[src/rtl/global_defs.sv]
// Shared types and constants for the DRAM command path: command encoding, address map,
// scheduler states, default DDR4 timing and the request record popped from the parser FIFO.
package global_defs;

   localparam int unsigned NUM_BANKS  = 16;
   localparam int unsigned BANK_IDX_W = 4;
   localparam int unsigned ROW_W      = 16;
   localparam int unsigned COL_W      = 11;

   localparam int unsigned ADDR_ROW_MSB    = 33;
   localparam int unsigned ADDR_ROW_LSB    = 18;
   localparam int unsigned ADDR_COL_HI_MSB = 17;
   localparam int unsigned ADDR_COL_HI_LSB = 10;
   localparam int unsigned ADDR_BANK_MSB   = 9;
   localparam int unsigned ADDR_BANK_LSB   = 8;
   localparam int unsigned ADDR_BG_MSB     = 7;
   localparam int unsigned ADDR_BG_LSB     = 6;
   localparam int unsigned ADDR_COL_LO_MSB = 5;
   localparam int unsigned ADDR_COL_LO_LSB = 3;

   localparam int unsigned DEF_T_RCD   = 24;
   localparam int unsigned DEF_T_CL    = 24;
   localparam int unsigned DEF_T_CWD   = 20;
   localparam int unsigned DEF_T_RP    = 24;
   localparam int unsigned DEF_T_RAS   = 52;
   localparam int unsigned DEF_T_BURST = 4;
   localparam int unsigned DEF_T_WR    = 20;
   localparam int unsigned DEF_T_RTP   = 12;
   localparam int unsigned DEF_CNT_W   = 8;

   typedef enum logic [2:0] {
      CmdNop = 3'd0,
      CmdAct = 3'd1,
      CmdPre = 3'd2,
      CmdRd  = 3'd3,
      CmdWr  = 3'd4
   } dram_cmd_e;

   typedef enum logic [2:0] {
      StIdle, StDecide, StPre, StPreWait, StAct, StActWait, StCas, StCasWait
   } sched_state_e;

   typedef struct packed {
      logic [31:0] CPU_clock_count;
      logic [1:0]  opcode;
      logic [33:0] address;
   } parser_out_struct;

endpackage

[src/rtl/dram_bank_tracker.sv]
// Open-row table for all banks plus a per-bank "earliest PRE" countdown. Counters hold
// (remaining DRAM edges - 1), so a zero count means PRE may issue on the current DRAM edge.
module dram_bank_tracker
   import global_defs::*;
#(
   parameter int unsigned CNT_W = DEF_CNT_W
) (
   input  logic                  CPU_clock,
   input  logic                  rst,
   input  logic                  tick,
   input  logic [BANK_IDX_W-1:0] lookup_bank,
   input  logic [ROW_W-1:0]      lookup_row,
   output logic                  hit,
   output logic                  closed,
   output logic                  conflict,
   output logic                  pre_ok,
   input  logic                  upd_valid,
   input  dram_cmd_e             upd_cmd,
   input  logic [BANK_IDX_W-1:0] upd_bank,
   input  logic [ROW_W-1:0]      upd_row,
   input  logic [CNT_W-1:0]      upd_cnt
);

   logic [NUM_BANKS-1:0] open_q, open_d;
   logic [ROW_W-1:0]     row_q [NUM_BANKS];
   logic [ROW_W-1:0]     row_d [NUM_BANKS];
   logic [CNT_W-1:0]     cnt_q [NUM_BANKS];
   logic [CNT_W-1:0]     cnt_d [NUM_BANKS];
   logic [CNT_W-1:0]     dec   [NUM_BANKS];

   always_comb begin
      for (int i = 0; i < NUM_BANKS; i++) begin
         open_d[i] = open_q[i];
         row_d[i]  = row_q[i];
         dec[i]    = (tick && cnt_q[i] != '0) ? cnt_q[i] - CNT_W'(1) : cnt_q[i];
         cnt_d[i]  = dec[i];
         // A load on a ticking edge keeps whichever constraint ends later.
         if (upd_valid && upd_bank == BANK_IDX_W'(i)) begin
            case (upd_cmd)
               CmdAct: begin
                  open_d[i] = 1'b1;
                  row_d[i]  = upd_row;
                  cnt_d[i]  = (dec[i] > upd_cnt) ? dec[i] : upd_cnt;
               end
               CmdPre: open_d[i] = 1'b0;
               CmdRd, CmdWr: cnt_d[i] = (dec[i] > upd_cnt) ? dec[i] : upd_cnt;
               default: ;
            endcase
         end
      end
   end

   always_ff @(posedge CPU_clock or posedge rst) begin
      if (rst) begin
         open_q <= '0;
         for (int i = 0; i < NUM_BANKS; i++) begin
            row_q[i] <= '0;
            cnt_q[i] <= '0;
         end
      end else begin
         open_q <= open_d;
         row_q  <= row_d;
         cnt_q  <= cnt_d;
      end
   end

   assign closed   = !open_q[lookup_bank];
   assign hit      = open_q[lookup_bank] && (row_q[lookup_bank] == lookup_row);
   assign conflict = open_q[lookup_bank] && (row_q[lookup_bank] != lookup_row);
   assign pre_ok   = (cnt_q[lookup_bank] == '0);

endmodule

[src/rtl/dram_cmd_scheduler.sv]
// In-order DRAM command scheduler: pops one request, opens/closes rows as needed and issues
// ACT/PRE/RD/WR on DRAM edges (every other CPU cycle) with the configured timing gaps.
module dram_cmd_scheduler
   import global_defs::*;
#(
   parameter int unsigned T_RCD   = DEF_T_RCD,
   parameter int unsigned T_CL    = DEF_T_CL,
   parameter int unsigned T_CWD   = DEF_T_CWD,
   parameter int unsigned T_RP    = DEF_T_RP,
   parameter int unsigned T_RAS   = DEF_T_RAS,
   parameter int unsigned T_BURST = DEF_T_BURST,
   parameter int unsigned T_WR    = DEF_T_WR,
   parameter int unsigned T_RTP   = DEF_T_RTP,
   parameter int unsigned CNT_W   = DEF_CNT_W
) (
   input  logic                   CPU_clock,
   input  logic                   rst,
   input  parser_out_struct       fifo_output,
   input  logic                   empty,
   output logic                   exit_flag,
   output logic                   cmd_valid,
   output dram_cmd_e              cmd,
   output logic [1:0]             cmd_bg,
   output logic [1:0]             cmd_bank,
   output logic [ROW_W-1:0]       cmd_row,
   output logic [COL_W-1:0]       cmd_col,
   output logic                   busy
);

   sched_state_e     state_q, state_d;
   logic             phase_q;
   parser_out_struct req_q;
   logic [CNT_W-1:0] wait_q, wait_load, upd_cnt;
   logic [1:0]       bg_q, bank_q;
   logic [ROW_W-1:0] row_q;
   logic [COL_W-1:0] col_q;
   logic [1:0]       req_bg, req_bank;
   logic [ROW_W-1:0] req_row;
   logic [COL_W-1:0] req_col;
   logic             req_is_rd, req_is_wr;
   logic             hit, closed, conflict, pre_ok;
   dram_cmd_e        issue_cmd;
   logic             unused_bits;

   assign req_row   = req_q.address[ADDR_ROW_MSB:ADDR_ROW_LSB];
   assign req_bg    = req_q.address[ADDR_BG_MSB:ADDR_BG_LSB];
   assign req_bank  = req_q.address[ADDR_BANK_MSB:ADDR_BANK_LSB];
   assign req_col   = {req_q.address[ADDR_COL_HI_MSB:ADDR_COL_HI_LSB],
                       req_q.address[ADDR_COL_LO_MSB:ADDR_COL_LO_LSB]};
   assign req_is_rd = (req_q.opcode == 2'd0) || (req_q.opcode == 2'd2);
   assign req_is_wr = (req_q.opcode == 2'd1);
   assign unused_bits = ^{req_q.CPU_clock_count, req_q.address[2:0]};

   dram_bank_tracker #(
      .CNT_W (CNT_W)
   ) u_tracker (
      .CPU_clock   (CPU_clock),
      .rst         (rst),
      .tick        (phase_q),
      .lookup_bank ({req_bg, req_bank}),
      .lookup_row  (req_row),
      .hit         (hit),
      .closed      (closed),
      .conflict    (conflict),
      .pre_ok      (pre_ok),
      .upd_valid   (cmd_valid),
      .upd_cmd     (issue_cmd),
      .upd_bank    ({req_bg, req_bank}),
      .upd_row     (req_row),
      .upd_cnt     (upd_cnt)
   );

   always_ff @(posedge CPU_clock or posedge rst) begin
      if (rst) state_q <= StIdle;
      else     state_q <= state_d;
   end

   // Wait states leave on the CPU cycle before the target DRAM edge, so the follow-on
   // command lands exactly N DRAM cycles after the one that loaded the wait.
   always_comb begin
      state_d = state_q;
      case (state_q)
         StIdle:    if (!empty && phase_q) state_d = StDecide;
         StDecide: begin
            if (!(req_is_rd || req_is_wr)) state_d = StIdle;
            else if (hit)                  state_d = StCas;
            else if (closed)               state_d = StAct;
            else if (conflict)             state_d = StPre;
         end
         StPre:     if (phase_q && pre_ok)         state_d = StPreWait;
         StPreWait: if (!phase_q && wait_q == '0) state_d = StAct;
         StAct:     if (phase_q)                   state_d = StActWait;
         StActWait: if (!phase_q && wait_q == '0) state_d = StCas;
         StCas:     if (phase_q)                   state_d = StCasWait;
         StCasWait: if (!phase_q && wait_q == '0) state_d = StIdle;
         default:   state_d = StIdle;
      endcase
   end

   always_comb begin
      exit_flag = (state_q == StIdle) && !empty && phase_q;
      busy      = (state_q != StIdle);
      issue_cmd = CmdNop;
      if (phase_q) begin
         case (state_q)
            StPre:   if (pre_ok) issue_cmd = CmdPre;
            StAct:   issue_cmd = CmdAct;
            StCas:   issue_cmd = req_is_wr ? CmdWr : CmdRd;
            default: ;
         endcase
      end
      cmd_valid = (issue_cmd != CmdNop);
      cmd       = issue_cmd;
      cmd_bg    = cmd_valid ? req_bg   : bg_q;
      cmd_bank  = cmd_valid ? req_bank : bank_q;
      cmd_row   = cmd_valid ? req_row  : row_q;
      cmd_col   = cmd_valid ? req_col  : col_q;
   end

   always_comb begin
      wait_load = '0;
      upd_cnt   = '0;
      case (issue_cmd)
         CmdPre: wait_load = CNT_W'(T_RP - 1);
         CmdAct: begin
            wait_load = CNT_W'(T_RCD - 1);
            upd_cnt   = CNT_W'(T_RAS - 1);
         end
         CmdRd: begin
            wait_load = CNT_W'(T_CL + T_BURST - 1);
            upd_cnt   = CNT_W'(T_RTP - 1);
         end
         CmdWr: begin
            wait_load = CNT_W'(T_CWD + T_BURST - 1);
            upd_cnt   = CNT_W'(T_CWD + T_BURST + T_WR - 1);
         end
         default: ;
      endcase
   end

   always_ff @(posedge CPU_clock or posedge rst) begin
      if (rst) begin
         phase_q <= 1'b0;
         req_q   <= '0;
         wait_q  <= '0;
         bg_q    <= '0;
         bank_q  <= '0;
         row_q   <= '0;
         col_q   <= '0;
      end else begin
         phase_q <= ~phase_q;
         if (exit_flag) req_q <= fifo_output;
         if (cmd_valid) begin
            wait_q <= wait_load;
            bg_q   <= req_bg;
            bank_q <= req_bank;
            row_q  <= req_row;
            col_q  <= req_col;
         end else if (phase_q && wait_q != '0) begin
            wait_q <= wait_q - CNT_W'(1);
         end
      end
   end

endmodule

[config.mk]
export PLATFORM = asap7
export DESIGN_NAME = dram_cmd_scheduler
export DESIGN_NICKNAME = d
export VERILOG_FILES = /design/src/rtl/global_defs.sv /design/src/rtl/dram_bank_tracker.sv /design/src/rtl/dram_cmd_scheduler.sv
export SDC_FILE = /design/constraint.sdc
export NUM_CORES = 1
export LEC_CHECK = 0
export BUFFER_PORTS_ARGS = -buffer_cell BUFx3_ASAP7_75t_R
export CORE_MARGIN = 1.2
export CORE_UTILIZATION = 60
export CORNER = WC
export CTS_CLUSTER_SIZE = 20
export DETAILED_ROUTE_END_ITERATION = 10
export PLACE_DENSITY = 0.77
export SLEW_MARGIN = 10
export SYNTH_ARGS = -nofsm -noshare
export SYNTH_HDL_FRONTEND = slang
export SYNTH_SLANG_ARGS = --single-unit
[constraint.sdc]
# times in ps, capacitances in fF
create_clock -name CPU_clock -period 3150 [get_ports CPU_clock]
set_clock_uncertainty 15 [all_clocks]
set_input_delay 472.5 -clock CPU_clock [delete_from_list [all_inputs] [get_ports CPU_clock]]
set_output_delay 472.5 -clock CPU_clock [all_outputs]
set_load 5 [all_outputs]
[asap7_excerpts/config.mk]
# From asap7/config.mk (excerpt)
# The design's config.mk overrides what is set with ?=.
export DONT_USE_CELLS          = *x1p*_ASAP7* *xp*_ASAP7*
export DONT_USE_CELLS          += SDF* ICG*
export IO_PLACER_H             ?= M4
export IO_PLACER_V             ?= M5
export PLACE_DENSITY ?= 0.60
export MIN_ROUTING_LAYER       ?= M2
export MIN_CLK_ROUTING_LAYER   ?= M4
export MAX_ROUTING_LAYER       ?= M7
[asap7_excerpts/tech.lef]
# From asap7/lef/asap7_tech_1x_201209.lef (excerpt)
LAYER M1
  TYPE ROUTING ;
  DIRECTION VERTICAL ;
  PITCH 0.036 ;
  WIDTH 0.018 ;
END M1
LAYER M2
  TYPE ROUTING ;
  DIRECTION HORIZONTAL ;
  WIDTH 0.018 ;
  PITCH 0.045 0.036 ;
END M2
LAYER M3
  TYPE ROUTING ;
  DIRECTION VERTICAL ;
  PITCH 0.036 ;
  WIDTH 0.018 ;
END M3
LAYER M4
  TYPE ROUTING ;
  DIRECTION HORIZONTAL ;
  PITCH 0.048 ;
  WIDTH 0.024 ;
END M4
LAYER M5
  TYPE ROUTING ;
  DIRECTION VERTICAL ;
  PITCH 0.048 ;
  WIDTH 0.024 ;
END M5
LAYER M6
  TYPE ROUTING ;
  DIRECTION HORIZONTAL ;
  PITCH 0.064 ;
  WIDTH 0.032 ;
END M6
LAYER M7
  TYPE ROUTING ;
  DIRECTION VERTICAL ;
  PITCH 0.064 ;
  WIDTH 0.032 ;
  TYPE ROUTING ;
  DIRECTION VERTICAL ;
END M7
# From asap7/lef/asap7sc7p5t_28_R_1x_220121a.lef (excerpt)
SITE asap7sc7p5t
  CLASS CORE ;
  SIZE 0.054 BY 0.270 ;
END asap7sc7p5t
[asap7_excerpts/setRC.tcl]
# From asap7/setRC.tcl (excerpt)
# Resistance in kohm and capacitance in fF, per um of wire. Final timing uses extracted values instead.
set_layer_rc -layer M2 -resistance 4.62311E-02 -capacitance 1.84542E-01
set_layer_rc -layer M3 -resistance 3.63251E-02 -capacitance 1.53955E-01
set_layer_rc -layer M4 -resistance 2.03083E-02 -capacitance 1.89434E-01
set_layer_rc -layer M5 -resistance 1.93005E-02 -capacitance 1.71593E-01
set_layer_rc -layer M6 -resistance 1.18619E-02 -capacitance 1.76146E-01
set_layer_rc -layer M7 -resistance 1.25311E-02 -capacitance 1.47030E-01
set_wire_rc -signal -resistance 3.23151E-02 -capacitance 1.73323E-01
set_wire_rc -clock -resistance 5.13971E-02 -capacitance 1.44549E-01
[asap7_excerpts/cells.lib]
/* An excerpt, not the whole library; the values are those that the flow read. It holds, for a
   selection of cell families, the type with the most instances after synthesis of the first run.
   Some cells of the worst setup path after synthesis of the first run are included. Delay tables
   are given for some arcs of that path, cut to the rows and columns near its slews and loads. Units
   and nominal conditions, the same in each file, are given once. Other cells, attributes and tables
   are omitted. */
/* asap7/lib/NLDM/asap7sc7p5t_AO_RVT_SS_nldm_211120.lib.gz */
library (asap7sc7p5t_AO_RVT_SS_nldm_211120) {
  delay_model : table_lookup;
  capacitive_load_unit (1,ff);
  leakage_power_unit : "1pW";
  time_unit : "1ps";
  voltage_unit : "1V";
  nom_temperature : 100;
  nom_voltage : 0.63;
  operating_conditions (PVT_0P63V_100C) {
    process : 1;
    temperature : 100;
    voltage : 0.63;
  }
  cell (AOI21x1_ASAP7_75t_R) {
    area : 0.11664;
    leakage_power () {
      value : 1808.77;
    }
    pin (Y) {
      direction : output;
      function : "(!A1 * !B) + (!A2 * !B)";
    }
    pin (A1) {
      direction : input;
      capacitance : 1.02945;
      rise_capacitance : 1.02081;
      fall_capacitance : 1.02945;
    }
    pin (A2) {
      direction : input;
      capacitance : 0.885352;
      rise_capacitance : 0.885352;
      fall_capacitance : 0.883103;
    }
    pin (B) {
      direction : input;
      capacitance : 1.06635;
      rise_capacitance : 1.06635;
      fall_capacitance : 1.06424;
    }
  }
}
/* asap7/lib/NLDM/asap7sc7p5t_INVBUF_RVT_SS_nldm_220122.lib.gz */
library (asap7sc7p5t_INVBUF_RVT_SS_nldm_211120) {
  lu_table_template (delay_template_7x7_x1) {
    variable_1 : input_net_transition;
    variable_2 : total_output_net_capacitance;
  }
  cell (BUFx2_ASAP7_75t_R) {
    area : 0.0729;
    leakage_power () {
      value : 1885.9;
    }
    pin (Y) {
      direction : output;
      function : "A";
      timing () {
        related_pin : "A";
        timing_sense : positive_unate;
        timing_type : combinational;
        cell_fall (delay_template_7x7_x1) {
          index_1 ("10, 20, 40, 80");
          index_2 ("2.88, 5.76, 11.52");
          values ( \
            "33.9744, 41.8852, 56.3616", \
            "37.607, 45.5072, 60.0092", \
            "44.6455, 52.5143, 66.8659", \
            "56.051, 64.2226, 78.8034" \
          );
        }
      }
    }
    pin (A) {
      direction : input;
      capacitance : 0.5065;
      rise_capacitance : 0.5065;
      fall_capacitance : 0.506375;
    }
  }
  cell (INVx1_ASAP7_75t_R) {
    area : 0.04374;
    pin (Y) {
      direction : output;
      function : "!A";
      timing () {
        related_pin : "A";
        timing_sense : negative_unate;
        timing_type : combinational;
        cell_rise (delay_template_7x7_x1) {
          index_1 ("20, 40, 80, 160");
          index_2 ("5.76, 11.52");
          values ( \
            "47.7034, 84.4857", \
            "55.3468, 92.0173", \
            "70.5385, 107.323", \
            "96.2208, 137.845" \
          );
        }
      }
    }
    pin (A) {
      direction : input;
      capacitance : 0.578766;
      rise_capacitance : 0.578766;
      fall_capacitance : 0.578112;
    }
  }
}
/* asap7/lib/NLDM/asap7sc7p5t_SEQ_RVT_SS_nldm_220123.lib */
library (asap7sc7p5t_SEQ_RVT_SS_nldm_220123) {
  cell (DFFASRHQNx1_ASAP7_75t_R) {
    area : 0.37908;
    leakage_power () {
      value : 4004.39;
    }
    pin (QN) {
      direction : output;
      function : "IQN";
    }
    pin (CLK) {
      direction : input;
      capacitance : 0.433982;
      rise_capacitance : 0.433982;
      fall_capacitance : 0.433396;
    }
    pin (D) {
      direction : input;
      capacitance : 0.527811;
      rise_capacitance : 0.527811;
      fall_capacitance : 0.521693;
    }
    pin (RESETN) {
      direction : input;
      capacitance : 0.704025;
      rise_capacitance : 0.704025;
      fall_capacitance : 0.701066;
    }
    pin (SETN) {
      direction : input;
      capacitance : 1.02641;
      rise_capacitance : 1.02641;
      fall_capacitance : 1.0259;
    }
    ff (IQN,IQNN) {
      clear : "!SETN";
      clocked_on : "CLK";
      next_state : "!D";
      preset : "!RESETN";
    }
  }
}
/* asap7/lib/NLDM/asap7sc7p5t_SIMPLE_RVT_SS_nldm_211120.lib.gz */
library (asap7sc7p5t_SIMPLE_RVT_SS_nldm_211120) {
  lu_table_template (delay_template_7x7_x1) {
    variable_1 : input_net_transition;
    variable_2 : total_output_net_capacitance;
  }
  cell (AND2x2_ASAP7_75t_R) {
    area : 0.08748;
    leakage_power () {
      value : 2258.46;
    }
    pin (Y) {
      direction : output;
      function : "(A * B)";
    }
    pin (A) {
      direction : input;
      capacitance : 0.447496;
      rise_capacitance : 0.447496;
      fall_capacitance : 0.437154;
    }
    pin (B) {
      direction : input;
      capacitance : 0.490388;
      rise_capacitance : 0.489888;
      fall_capacitance : 0.490388;
    }
  }
  cell (NAND2x1_ASAP7_75t_R) {
    area : 0.08748;
    leakage_power () {
      value : 1019.9;
    }
    pin (Y) {
      direction : output;
      function : "(!A) + (!B)";
    }
    pin (A) {
      direction : input;
      capacitance : 0.924899;
      rise_capacitance : 0.924899;
      fall_capacitance : 0.89242;
    }
    pin (B) {
      direction : input;
      capacitance : 0.924444;
      rise_capacitance : 0.924352;
      fall_capacitance : 0.924444;
    }
  }
  cell (OR3x1_ASAP7_75t_R) {
    area : 0.08748;
    pin (Y) {
      direction : output;
      function : "(A) + (B) + (C)";
      timing () {
        related_pin : "B";
        timing_sense : positive_unate;
        timing_type : combinational;
        cell_fall (delay_template_7x7_x1) {
          index_1 ("5, 10");
          index_2 ("0.72, 1.44");
          values ( \
            "42.4077, 47.9222", \
            "43.5176, 49.032" \
          );
        }
      }
    }
    pin (A) {
      direction : input;
      capacitance : 0.549179;
      rise_capacitance : 0.549179;
      fall_capacitance : 0.548439;
    }
    pin (B) {
      direction : input;
      capacitance : 0.510903;
      rise_capacitance : 0.504309;
      fall_capacitance : 0.510903;
    }
    pin (C) {
      direction : input;
      capacitance : 0.511424;
      rise_capacitance : 0.50249;
      fall_capacitance : 0.511424;
    }
  }
}
* After elaboration in Yosys (flattened, before gate mapping)
Index checks and enable logic that the tools add are counted.
** Storage, ports and cells
- Register bits :: 479
- Bits of input ports :: 71
- Output and inout bits :: 37
- Logic and storage cells :: 334
** Operators by class
- Reduce and logical (&&, ||, !) cells :: 105
- Bitwise gates (word level) :: 2
- $add $sub $neg :: 17
- Mux-type cells :: 97
- $lt $le $gt $ge :: 18
- Eq/ne operators :: 38
** Operator list (count)
- 8-bit 2-to-1 mux :: 68
- 8-bit nonzero test :: 17
- 8-bit by 1-bit subtractor with 8-bit output, second input constant :: 17
- 8-bit by 6-bit > comparator with 1-bit output :: 16
- 16-bit binary-select mux with 4-bit select :: 1
- 2-bit AND reduction :: 32
- 16-bit 2-to-1 mux :: 3
- 1-bit logical AND :: 40
- 3-bit 2-to-1 mux :: 13
- 8-bit binary-select mux with 4-bit select :: 1
- 4-bit equality test, second input constant :: 8
- 3-bit case mux with 8 select lines :: 1
- 6-bit case mux with 3 select lines :: 1
- 16-bit equality test :: 1
- 4-bit by 3-bit equality test with 1-bit output, second input constant :: 4
- 8-bit zero test :: 2
- 16-bit inequality test :: 1
- 3-bit equality test, second input constant :: 5
- 2-bit inequality test, second input constant :: 7
- 3-bit by 2-bit equality test with 1-bit output, second input constant :: 4
- 11-bit 2-to-1 mux :: 1
- 5-bit case mux with 2 select lines :: 1
- 3-bit case mux with 3 select lines :: 1
- 4-bit by 2-bit equality test with 1-bit output, second input constant :: 2
- other kinds (22) :: 30

* Longest topological paths before layout
Gate-level depths: netlist of the first run.
- Word-level depth :: 14
- Gate-level depth with buffers :: 13
- Depth with buffers taken out :: 8

* By module
A second synthesis of the first run with hierarchy kept.
** Unflattened totals
- Cells, all modules :: 3873
- Area total of the unflattened synthesis :: 518.450 µm²
** Modules (own cells, without submodules)
- dram_bank_tracker :: seq. area each 151.632 µm², area an instance 465.671 µm², cells an instance 3542, times used 1
- dram_cmd_scheduler :: seq. area each 28.810 µm², area an instance 52.780 µm², cells an instance 331, times used 1

* Worst setup path before layout of the first run
No wires, ideal clock.
- Path kind :: input to output
- From :: input port empty
- To :: output port exit_flag
- Setup slack :: 1988.5 ps
- Cell stages on the path :: 4
- Buffers on the path :: 2
- Arrival time :: 674.0 ps
- Cells stage by stage :: OR3x1 -> BUFx2 -> BUFx2 -> INVx1
** Between the ends
- Word-level cells in the longest chain between the ends :: 3
** Ends and longest elaborated chain
- start: declaration :: RTL line dram_cmd_scheduler.sv:19 : input logic empty,
- 1-bit zero test :: RTL line dram_cmd_scheduler.sv:101 : exit_flag = (state_q == StIdle) && !empty && phase_q;
- 1-bit logical AND (2 in a row) :: RTL line dram_cmd_scheduler.sv:101
- end: declaration :: RTL line dram_cmd_scheduler.sv:20 : output logic exit_flag,
No other way between the ends.

* Worst setup path after layout of the first run
- From :: register req_q, in the netlist req_bank[0]
- To :: output port cmd_row[6]
** Between the ends
- Word-level cells in the longest chain between the ends :: 10
** Ends and longest elaborated chain
- start: declaration :: RTL line dram_cmd_scheduler.sv:32 : parser_out_struct req_q;
- start signal: assignment :: RTL line dram_cmd_scheduler.sv:152 : if (exit_flag) req_q <= fifo_output;
- 4-bit inverter with 5-bit output (implied by the code) :: RTL line dram_bank_tracker.sv:70 : assign pre_ok = (cnt_q[lookup_bank] == '0);
- 8-bit binary-select mux with 4-bit select :: RTL line dram_bank_tracker.sv:70
- 8-bit 2-to-1 mux (implied by the code) (2 in a row) :: RTL line dram_bank_tracker.sv:70
- 8-bit zero test :: RTL line dram_bank_tracker.sv:70
- 2-bit 2-to-1 mux :: RTL line dram_cmd_scheduler.sv:106 : StPre: if (pre_ok) issue_cmd = CmdPre;
- 3-bit case mux with 3 select lines :: RTL line dram_cmd_scheduler.sv:105 : case (state_q)
- 3-bit 2-to-1 mux :: RTL line dram_cmd_scheduler.sv:104 : if (phase_q) begin
- 3-bit nonzero test :: RTL line dram_cmd_scheduler.sv:112 : cmd_valid = (issue_cmd != CmdNop);
- 16-bit 2-to-1 mux
- end: declaration :: RTL line dram_cmd_scheduler.sv:25 : output logic [ROW_W-1:0] cmd_row,
No other way between the ends. The select of a mux whose other input is x is not followed.

* The excerpt's cells in the synthesized netlist of the first run
** Instances and area
- DFFASRHQNx1 :: count 476, area 180.442 µm²
- NAND2x1 :: count 339, area 29.656 µm²
- AOI21x1 :: count 265, area 30.910 µm²
- AND2x2 :: count 247, area 21.608 µm²
- BUFx2 :: count 184, area 13.414 µm²
- INVx1 :: count 166, area 7.261 µm²
- OR3x1 :: count 70, area 6.124 µm²
- other types (37) :: count 1001, area 112.456 µm²
- total :: count 2748, area 401.869 µm²

* Worst setup path after synthesis of the first run, arc by arc
No wires, ideal clock.
** Launch
- Path kind :: input to output
- Input arrival :: 472.5 ps
** Arcs
- OR3x1 :: timing arc B to Y, transitions fall to fall, input slew 0.0 ps, output load 0.51 fF, arc delay 39.7 ps
- BUFx2 :: timing arc A to Y, transitions fall to fall, input slew 17.4 ps, output load 4.01 fF, arc delay 39.8 ps
- BUFx2 :: timing arc A to Y, transitions fall to fall, input slew 27.2 ps, output load 7.58 fF, arc delay 52.6 ps
- INVx1 :: timing arc A to Y, transitions fall to rise, input slew 44.3 ps, output load 7.71 fF, arc delay 69.4 ps
** At the end point
- Arrival time :: 674.0 ps
- Data required time :: 2662.5 ps
- Setup slack :: 1988.5 ps

==> results_dict.tcl, run 1 <==
set metrics [dict create \
    fillers 3353 \
    ant_nets 0 \
    drt_iter0_markers 834 \
    hold_buffers 0 \
    cts-buffers-inserted 29 \
    whs_endpoint "col_q[5]" \
    cp.required_ps 2663 \
    dieHeight_um 28.28 \
    dieArea_um2 799.8 \
    hold_path_depth 1 \
    ys_seq_area_share_pct 44.90 \
    grt_max_degree 96 \
    cts_tree "done" \
    hold_violations 0 \
    gp_congestion 0.5843 \
    status "finished, final reports clean" \
    layout-drive-gt1-share_pct 28.11 \
    reg2reg_to "row_q[8]" \
    place_area_um2 424.0 \
    postCtsSetupBuffers 0 \
    dp_hpwl_um 5943 \
    antenna_cells 0 \
    vias 28072 \
    cap_viol_max_count 0 \
    synth_cell_types 44 \
    min_from "req_col[5]" \
    synthToLayoutAreaGrowth_pct 8.254 \
    core_area_um2 662.1 \
    design_area_um2 435.0 \
    fin_util_pct 65.71 \
    synth.ff_latch_count 476 \
    power_leakage_nw 4069 \
    setup_tns_ps 0 \
    grt.total_usage_pct 13.16 \
    drt_pass1_iterations 4 \
    end_kind "output pin" \
    nets 3244 \
    grt_pass1_vias 25215 \
    port_buffers 72 \
    htree_levels 1 \
    ff2ff_setup_slack_ps 2090 \
    async_flop_share_pct 100.0 \
    rsz0062_at_grt "false" \
    slew_headroom_pct 6.207 \
    post_drt_wl_per_cell_um 2.606 \
    synth.avg_cell_area_um2 0.1462 \
    initial_core_util_pct 60.70 \
    holdCritPathClass "flop to flop" \
    cp_max_fo 22 \
    timing.final.crit_share_pct 54.41 \
    reg2reg_depth 10 \
    rr_startpoint "req_bank[0]" \
    path_clk_slew_ps 24 \
    die_w_um 28.28 \
    synthFlopType "DFFASRHQNx1" \
    syn-cell-area_um2 401.9 \
    ys_warn_count 1 \
    vias_per_cell 8.196 \
    drcViolationCount 0 \
    startpoint_type "flop" \
    min_period_ps 1714 \
    seq_area_um2 180.4 \
    cts_num_sinks 476 \
    io_pins 108 \
    arrival_ps 1226 \
    final_max_slew_viol_count 0 \
    netlist_instances 2748 \
    cts_root_buf "BUFx8" \
    setup_viol 0 \
    fp-row-count 95 \
    fmax_mhz 583.4 \
    clockBufferDepth 3 \
    wirelength_um 8926 \
    clk_latency_ps 151 \
    crit_type "flop to output pin" \
    ctsResizeCount 0 \
    peakVddDrop_mv 0.8293 \
    power_density_nw_per_um2 1796 \
    grt-ovfl-total 0 \
    multi_input_area_um2 196.9 \
    grt_pass1_wl_um 13690 \
    worst_pin_slew_ps 300.1 \
]
==> sequential cells by signal, indices dropped and copies added (netlist names), 8 cells and up <==
name,count
u_tracker.row_q,256
u_tracker.cnt_q,128
req_q,18
row_q,16
u_tracker.open_q,16
col_q,11
req_col,11
wait_q,8
==> where the power goes <==
part	internal (mW)	switching [mW]	leakage, nW
logic	0.197	0.203	2770
registers	0.217	0.0583	1070
clock network	0.0528	0.0489	223
==> Yosys cell counts (5+ instances only) <==
cell	count	area share (%)
AND2x2	247	5.4
AND3x1	115	2.5
AND4x1	58	1.5
AND5x1	22	0.64
AO21x1	101	2.2
AO221x1	10	0.36
AO31x2	6	0.35
AO32x1	5	0.15
AO33x2	21	0.76
AOI211x1	22	0.96
AOI21x1	265	7.7
AOI22x1	11	0.40
BUFx2	184	3.3
BUFx3	24	0.52
BUFx6f	5	0.18
DFFASRHQNx1	476	45
INVx1	166	1.8
MAJx2	9	0.29
NAND2x1	339	7.4
NAND3x1	11	0.44
NOR2x1	52	1.1
OA211x2	114	3.3
OA21x2	155	3.9
OA22x2	6	0.22
OAI21x1	31	0.90
OAI22x1	7	0.25
OR2x2	53	1.2
OR3x1	70	1.5
OR4x1	32	0.81
OR5x1	19	0.55
XNOR2x2	74	3.0
XOR2x2	18	0.72
==> metal layers <==
| layer | track usage [%] | routed length, µm |
|---|---|---|
| M4 | 1.670 | 1012 |
| M7 | 0 | 0 |
| M2 | 29.70 | 2795 |
| M6 | 0 | 0 |
| M5 | 1.669 | 159 |
| M3 | 30.59 | 4959 |
==> worst max path at each step <==
| stage | start | to | slack (ps) | cells after the start |
|---|---|---|---|---|
| after floorplan | rst | bank_q[0] | 325 | 1 |
| after global placement | req_bank[0] | cmd_row[2] | 1629 | 11 |
| after detailed placement | req_bank[0] | cmd_row[2] | 1613 | 11 |
| after CTS | req_bank[0] | cmd_row[2] | 1452 | 11 |
| after global routing | req_bank[0] | cmd_row[2] | 1405 | 11 |
| final | req_bank[0] | cmd_row[6] | 1436 | 11 |
==> through the flow <==
step / worst slack, ps / power, mW / hold slack (ps) / instances
floorplan: 325.2 / 0.6292 / 64.42 / 3223
global placement: 1629 / 0.6687 / 67.41 / 3378
detailed placement: 1613 / 0.6761 / 68.70 / 3378
CTS: 1452 / 0.7775 / 68.43 / 3423
global route: 1405 / 0.8052 / 70.95 / 3425
finish: 1436 / 0.7813 / 67.62 / 3425
==> critical path, cell delays in order, from the launching register on <==
cell,delay (ps)
DFFASRHQNx1,169
BUFx2,98
INVx2,82
NAND2x1,110
OA211x2,74
OAI22x1,18
OR5x1,78
OR5x1,119
NAND2x2,88
BUFx2,125
AOI21x1,42
BUFx3,48
==> layout make-up <==
cell class	instances	share of cell area [%]
Multi-Input combinational cell	1886	45.26
Sequential cell	476	41.48
Tie cell	476	4.786
Timing Repair Buffer	137	2.698
Clock buffer	39	2.289
Inverter	167	1.709
Tap cell	238	1.595
Clock inverter	6	0.1810
==> cells in the final DEF, fill, tap and decap left out, drive strengths merged, types with 2 or more instances in the layout <==
master     instances
OA211            114
OR5               19
AOI211            22
NOR2              52
OA21             155
OA22               6
NOR3               2
AND2             247
AND3             115
OAI21             31
INV              172
AND4              58
NAND2            340
MAJ                9
AO221             10
OA222              3
OR3               70
AO31               6
XNOR2             74
AOI221             3
BUF              176
OR2               53
OR4               32
AOI21            265
TIEHI            476
AO21             101
DFFASRHQN        476
AND5              22
OAI22              7
AO32               5
AOI22             11
XOR2              18
AO33              21
NAND3             11
==> logic make-up after synthesis <==
| kind of cell | after synthesis | share of synthesized area [%] |
|---|---|---|
| adder cells (fa/ha/maj) | 9 | 0.2939 |
| buffers and inverters | 385 | 6.088 |
| AND/OR/NAND/NOR | 1021 | 23.10 |
| other | 1 | 0.01088 |
| flip-flops | 476 | 44.90 |
| XOR/XNOR | 92 | 3.672 |
| AO/OA/AOI/OAI | 764 | 21.94 |
No activity file was read; power rests on OpenSTA's default activity.
==> inputs of run 2 (changes only) <==
- CORE_UTILIZATION: 60 -> 57
- PLACE_DENSITY: 0.77 -> 0.76
- clock period: 3150 -> 1400 ps (I/O delays scaled with it)
==> run 2 against run 1 <==
Effect of this change:
- hold slack got worse by 1.2 ps
- via count increased by 0.69%
- sequential share of layout area about the same
- design area about the same
- utilization decreased by 2.9 points
- critical path type unchanged
==> results_dict.tcl, run 2 (synthesis gave the netlist of run 1 again) <==
set metrics [dict create \
    ctsResizeCount 0 \
    slew_headroom_pct 16.87 \
    grt_pass1_vias 25225 \
    power.share.sequential_pct 35.4 \
    ff2ff_setup_slack_ps 438 \
    gp_congestion 0.5938 \
    grt_pass1_wl_um 13820 \
    final_max_slew_viol_count 0 \
    cpPeakStageDelay_ps 151 \
    port_buffers 72 \
    place_inst 3385 \
    reg2reg_to "wait_q[2]" \
    fmax_mhz 763.1 \
    layout_common_cells "DFFASRHQNx1, TIEHIx1, NAND2x1, AOI21x1, AND2x2" \
    post_drt_wl_per_cell_um 2.611 \
    reg.largest.list "u_tracker.row_q x256, u_tracker.cnt_q x128, req_q x18" \
    rr_startpoint "req_bank[0]" \
    hold_violations 0 \
    hold_buffers 0 \
    cts_root_buf "BUFx8" \
    worst_pin_slew_ps 266.0 \
    crit_top_cell "OR5x1" \
    power_density_nw_per_um2 4038 \
    drt_iter0_markers 776 \
    timing.final.crit_share_pct 93.61 \
    setup_tns_ps 0 \
    drcViolationCount 0 \
    cp_slowest_cell "DFFASRHQNx1" \
    crit_type "flop to output pin" \
    critPathBufInv 3 \
    wirelength_um 8959 \
    reg2reg_depth 9 \
    switching_share_pct 39.69 \
    htree_levels 1 \
    arrival_ps 1085 \
    cp_max_fo 41 \
    setup_viol 0 \
    cap_viol_max_count 0 \
    initial_core_util_pct 57.99 \
    peakVddDrop_mv 2.197 \
    grt_max_degree 80 \
    min_from "req_q[33]" \
    cts_num_sinks 476 \
    vias_per_cell 8.238 \
    holdCritPathClass "flop to flop" \
    cp.depth 10 \
    instances_no_fill 3431 \
    clkPwrFrac_pct 13.4 \
    postCtsSetupBuffers 0 \
    largest_register "u_tracker.row_q" \
    vias 28265 \
    end_kind "output pin" \
    worstSetupStartpoint "req_bank[0]" \
    fillers 3452 \
    power_switching_uw 697.7 \
    min_period_ps 1310 \
    antenna_cells 0 \
    grt.total_usage_pct 12.63 \
    internal_power_mw 1.056 \
    status "finished, final reports clean" \
    io_pins 108 \
    fp-row-count 97 \
    drt_pass1_iterations 4 \
    cts_tree "done" \
    ant_nets 0 \
    dp_hpwl_um 5948 \
    clockBufferDepth 3 \
    core_area_um2 693.0 \
    rsz0062_at_grt "false" \
    startpoint_type "flop" \
    cts-buffers-inserted 29 \
    cp.required_ps 1175 \
    power_leakage_nw 4069 \
    whs_endpoint "row_q[15]" \
    dieArea_um2 838.2 \
    nets 3244 \
    path_clk_slew_ps 24 \
    clk_latency_ps 148 \
    layout-drive-gt1-share_pct 28.14 \
    grt-ovfl-total 0 \
    die_w_um 28.95 \
    synthToLayoutAreaGrowth_pct 8.315 \
    dieHeight_um 28.95 \
    largest_reg_flops 256 \
    fin_util_pct 62.81 \
    comb_power_share_pct 51.2 \
    path_cells "INVx2, NAND2x1, OA211x2, OAI22x1, OR5x1, OR5x1, BUFx2, AND3x1, AOI21x1, BUFx3" \
    critPathTopFamily "simple AND/OR/NAND/NOR gates" \
    hold_path_depth 1 \
]
-- run 2: cell types whose count changed in the layout (fill, tap and decap cells not counted), moves of 2 or more --
cell    before  now
BUFx8        4    7
INVx3        3    1
BUFx6f       3    1
BUFx2       54   57
-- run 2: worst max path at each step --
stage | end | slack (ps)
floorplan | bank_q[0] | 19
detailed placement | cmd_row[1] | 264
finish | cmd_row[4] | 90
global placement | cmd_row[8] | 273
global route | cmd_row[1] | 61
CTS | cmd_row[1] | 106
-- run 2: area by class of cell --
| cell class | count | area [µm²] | area share, % |
|---|---|---|---|
| multi-input combinational | 1886 | 196.9 | 45.24 |
| inverter | 167 | 7.465 | 1.715 |
| tap | 243 | 7.086 | 1.628 |
| tie | 476 | 20.82 | 4.783 |
| clock inverter | 3 | 0.3208 | 0.07369 |
| timing repair buffer | 137 | 11.55 | 2.653 |
| clock buffer | 43 | 10.69 | 2.455 |
| sequential | 476 | 180.4 | 41.45 |
-- run 2: per-layer routing --
layer / GRT usage [%] / wire [µm] / up-vias
M2: 29.37 / 2912 / 16129
M6: 0 / 0 / 0
M3: 28.17 / 4810 / 2158
M4: 1.815 / 1015 / 177
M5: 1.993 / 221 / 0
M7: 0 / 0 / -
M1: - / - / 9801
-- run 2: through the flow --
step | hold slack, ps | instance area, µm² | power, mW | setup WS (ps)
3_5_place_dp | 68.95 | 424.3 | 1.514 | 263.6
6_report | 66.42 | 435.3 | 1.758 | 89.51
4_1_cts | 66.70 | 435.3 | 1.748 | 105.8
2_1_floorplan | 64.42 | 422.7 | 1.406 | 19.16
5_1_grt | 69.97 | 435.3 | 1.811 | 61.32
3_3_place_gp | 67.29 | 424.3 | 1.497 | 272.6
-- run 2: power groups by stage --
stage / logic, mW / registers, mW / clock network (mW)
3_5_place_dp: 0.888 / 0.626 / 0
5_1_grt: 0.935 / 0.631 / 0.246
2_1_floorplan: 0.812 / 0.594 / 0
4_1_cts: 0.892 / 0.620 / 0.236
6_report: 0.900 / 0.622 / 0.236
3_3_place_gp: 0.875 / 0.622 / 0
==> inputs of run 3 (changes only) <==
- CELL_PAD_IN_SITES_DETAIL_PLACEMENT: unset -> 0
- CELL_PAD_IN_SITES_GLOBAL_PLACEMENT: unset -> 1
- CORE_UTILIZATION: 57 -> 47
==> run 3 against run 2 <==
Effect of this change:
- die area rose by 19%
- combinational power barely moved
- design area rose by 0.36%
- power rose by 0.36%
- count of clock-buffer cells in the layout rose by 1
- routed wire length rose by 4.1%
- largest power group unchanged
- highest routed layer unchanged
==> results_dict.tcl, run 3 (synthesis gave the netlist of run 1 again) <==
set metrics [dict create \
    rsz0062_at_grt "false" \
    fmax_mhz 761.7 \
    path_clk_slew_ps 24 \
    arrival_ps 1088 \
    total_power_mw 1.764 \
    ctsResizeCount 0 \
    port_buffers 72 \
    seq_area_um2 180.4 \
    nets 3246 \
    grt.total_usage_pct 10.97 \
    dieHeight_um 31.64 \
    initial_core_util_pct 47.70 \
    drt_pass1_iterations 4 \
    min_period_ps 1313 \
    reg.largest.list "u_tracker.row_q x256, u_tracker.cnt_q x128, req_q x18" \
    layout_common_cells "DFFASRHQNx1, TIEHIx1, NAND2x1, AOI21x1, AND2x2" \
    post_drt_wl_per_cell_um 2.693 \
    worstSetupStartpoint "req_bank[1]" \
    clk_latency_ps 150 \
    drcViolationCount 0 \
    die_w_um 31.64 \
    cts-buffers-inserted 29 \
    largest_reg_flops 256 \
    gp_congestion 0.5759 \
    antenna_cells 0 \
    htree_levels 1 \
    multi_input_area_um2 196.9 \
    cts_num_sinks 476 \
    setup_tns_ps 0 \
    status "finished, final reports clean" \
    hold_violations 0 \
    holdCritPathClass "flop to flop" \
    power_density_nw_per_um2 4038 \
    drt_iter0_markers 673 \
    place_inst 3412 \
    ant_nets 0 \
    cp.required_ps 1175 \
    grt_pass1_vias 25250 \
    slew_headroom_pct 0.7671 \
    hold_buffers 0 \
    whs_ps 65.58 \
    setup_slack_ps 87.18 \
    layout-drive-gt1-share_pct 28.25 \
    grt-ovfl-total 0 \
    end_kind "output pin" \
    vias_per_cell 8.104 \
    cts_tree "done" \
    place_ws_ps 260.3 \
    fin_util_pct 51.86 \
    grt_max_degree 84 \
    instances_no_fill 3461 \
    cts_root_buf "BUFx8" \
    timing.final.crit_share_pct 93.77 \
    dp_hpwl_um 6165 \
    rr_startpoint "req_bank[1]" \
    largest_register "u_tracker.row_q" \
    crit_type "flop to output pin" \
    min_from "req_q[33]" \
    cp_max_fo 78 \
    synthToLayoutAreaGrowth_pct 8.707 \
    wirelength_um 9322 \
    postCtsSetupBuffers 0 \
    fp-row-count 107 \
    worst_pin_slew_ps 317.5 \
    peakVddDrop_mv 1.467 \
    cap_viol_max_count 0 \
    startpoint_type "flop" \
    power_leakage_nw 4089 \
    setup_viol 0 \
    core_area_um2 842.4 \
    fillers 4358 \
    vias 28047 \
    grt_pass1_wl_um 14170 \
    io_pins 108 \
    design_area_um2 436.9 \
    final_max_slew_viol_count 0 \
    dieArea_um2 1001 \
    place_area_um2 425.4 \
    clockBufferDepth 3 \
]
[run 3: changes by cell type in the layout (fill, tap and decap cells not counted), sizes merged]
cell,previous run,this run
INV,170,172
BUF,180,183
[run 3: path summary, 6_finish.rpt]
kind,cells past startpoint,slack [ps],to
setup / recovery,11,87,cmd_row[1]
hold / removal,1,66,row_q[15]
setup reg to reg,10,471,row_q[7]
hold reg to reg,1,66,row_q[15]
max in group asynchronous,4,921,u_tracker.row_q[7]
min in group asynchronous,2,76,req_col[4]
[run 3: area by class of cell]
cell class / count / area share (%)
clock buffer: 44 / 2.526
clock inverter: 5 / 0.1035
inverter: 167 / 1.712
multi-input combinational: 1886 / 45.08
sequential: 476 / 41.30
tap: 268 / 1.789
tie: 476 / 4.766
timing repair buffer: 139 / 2.723
[run 3: power breakdown]
part,switching (mW),total (mW),internal [mW],leakage [nW]
clock,0.111,0.242,0.130,241
sequential,0.133,0.623,0.488,1070
combinational,0.454,0.900,0.443,2770
total,0.698,1.76,1.06,4090
[run 3: per-layer routing]
metal	GRT usage [%]	up-vias	wire (µm)
M3	24.73	1584	5019
M4	1.227	175	714
M1	-	9808	-
M5	1.847	0	239
M7	0	-	0
M2	25.17	16480	3349
M6	0	0	0
[run 3: worst max-delay path: stages, from the launching register on]
cell	delay (ps)
DFFASRHQNx1	126
BUFx5	115
NOR2x1	115
AND3x1	60
AOI211x1	18
OR4x1	65
AO221x1	52
OR5x1	93
NAND2x2	76
BUFx5	95
AOI21x1	30
BUFx3	48
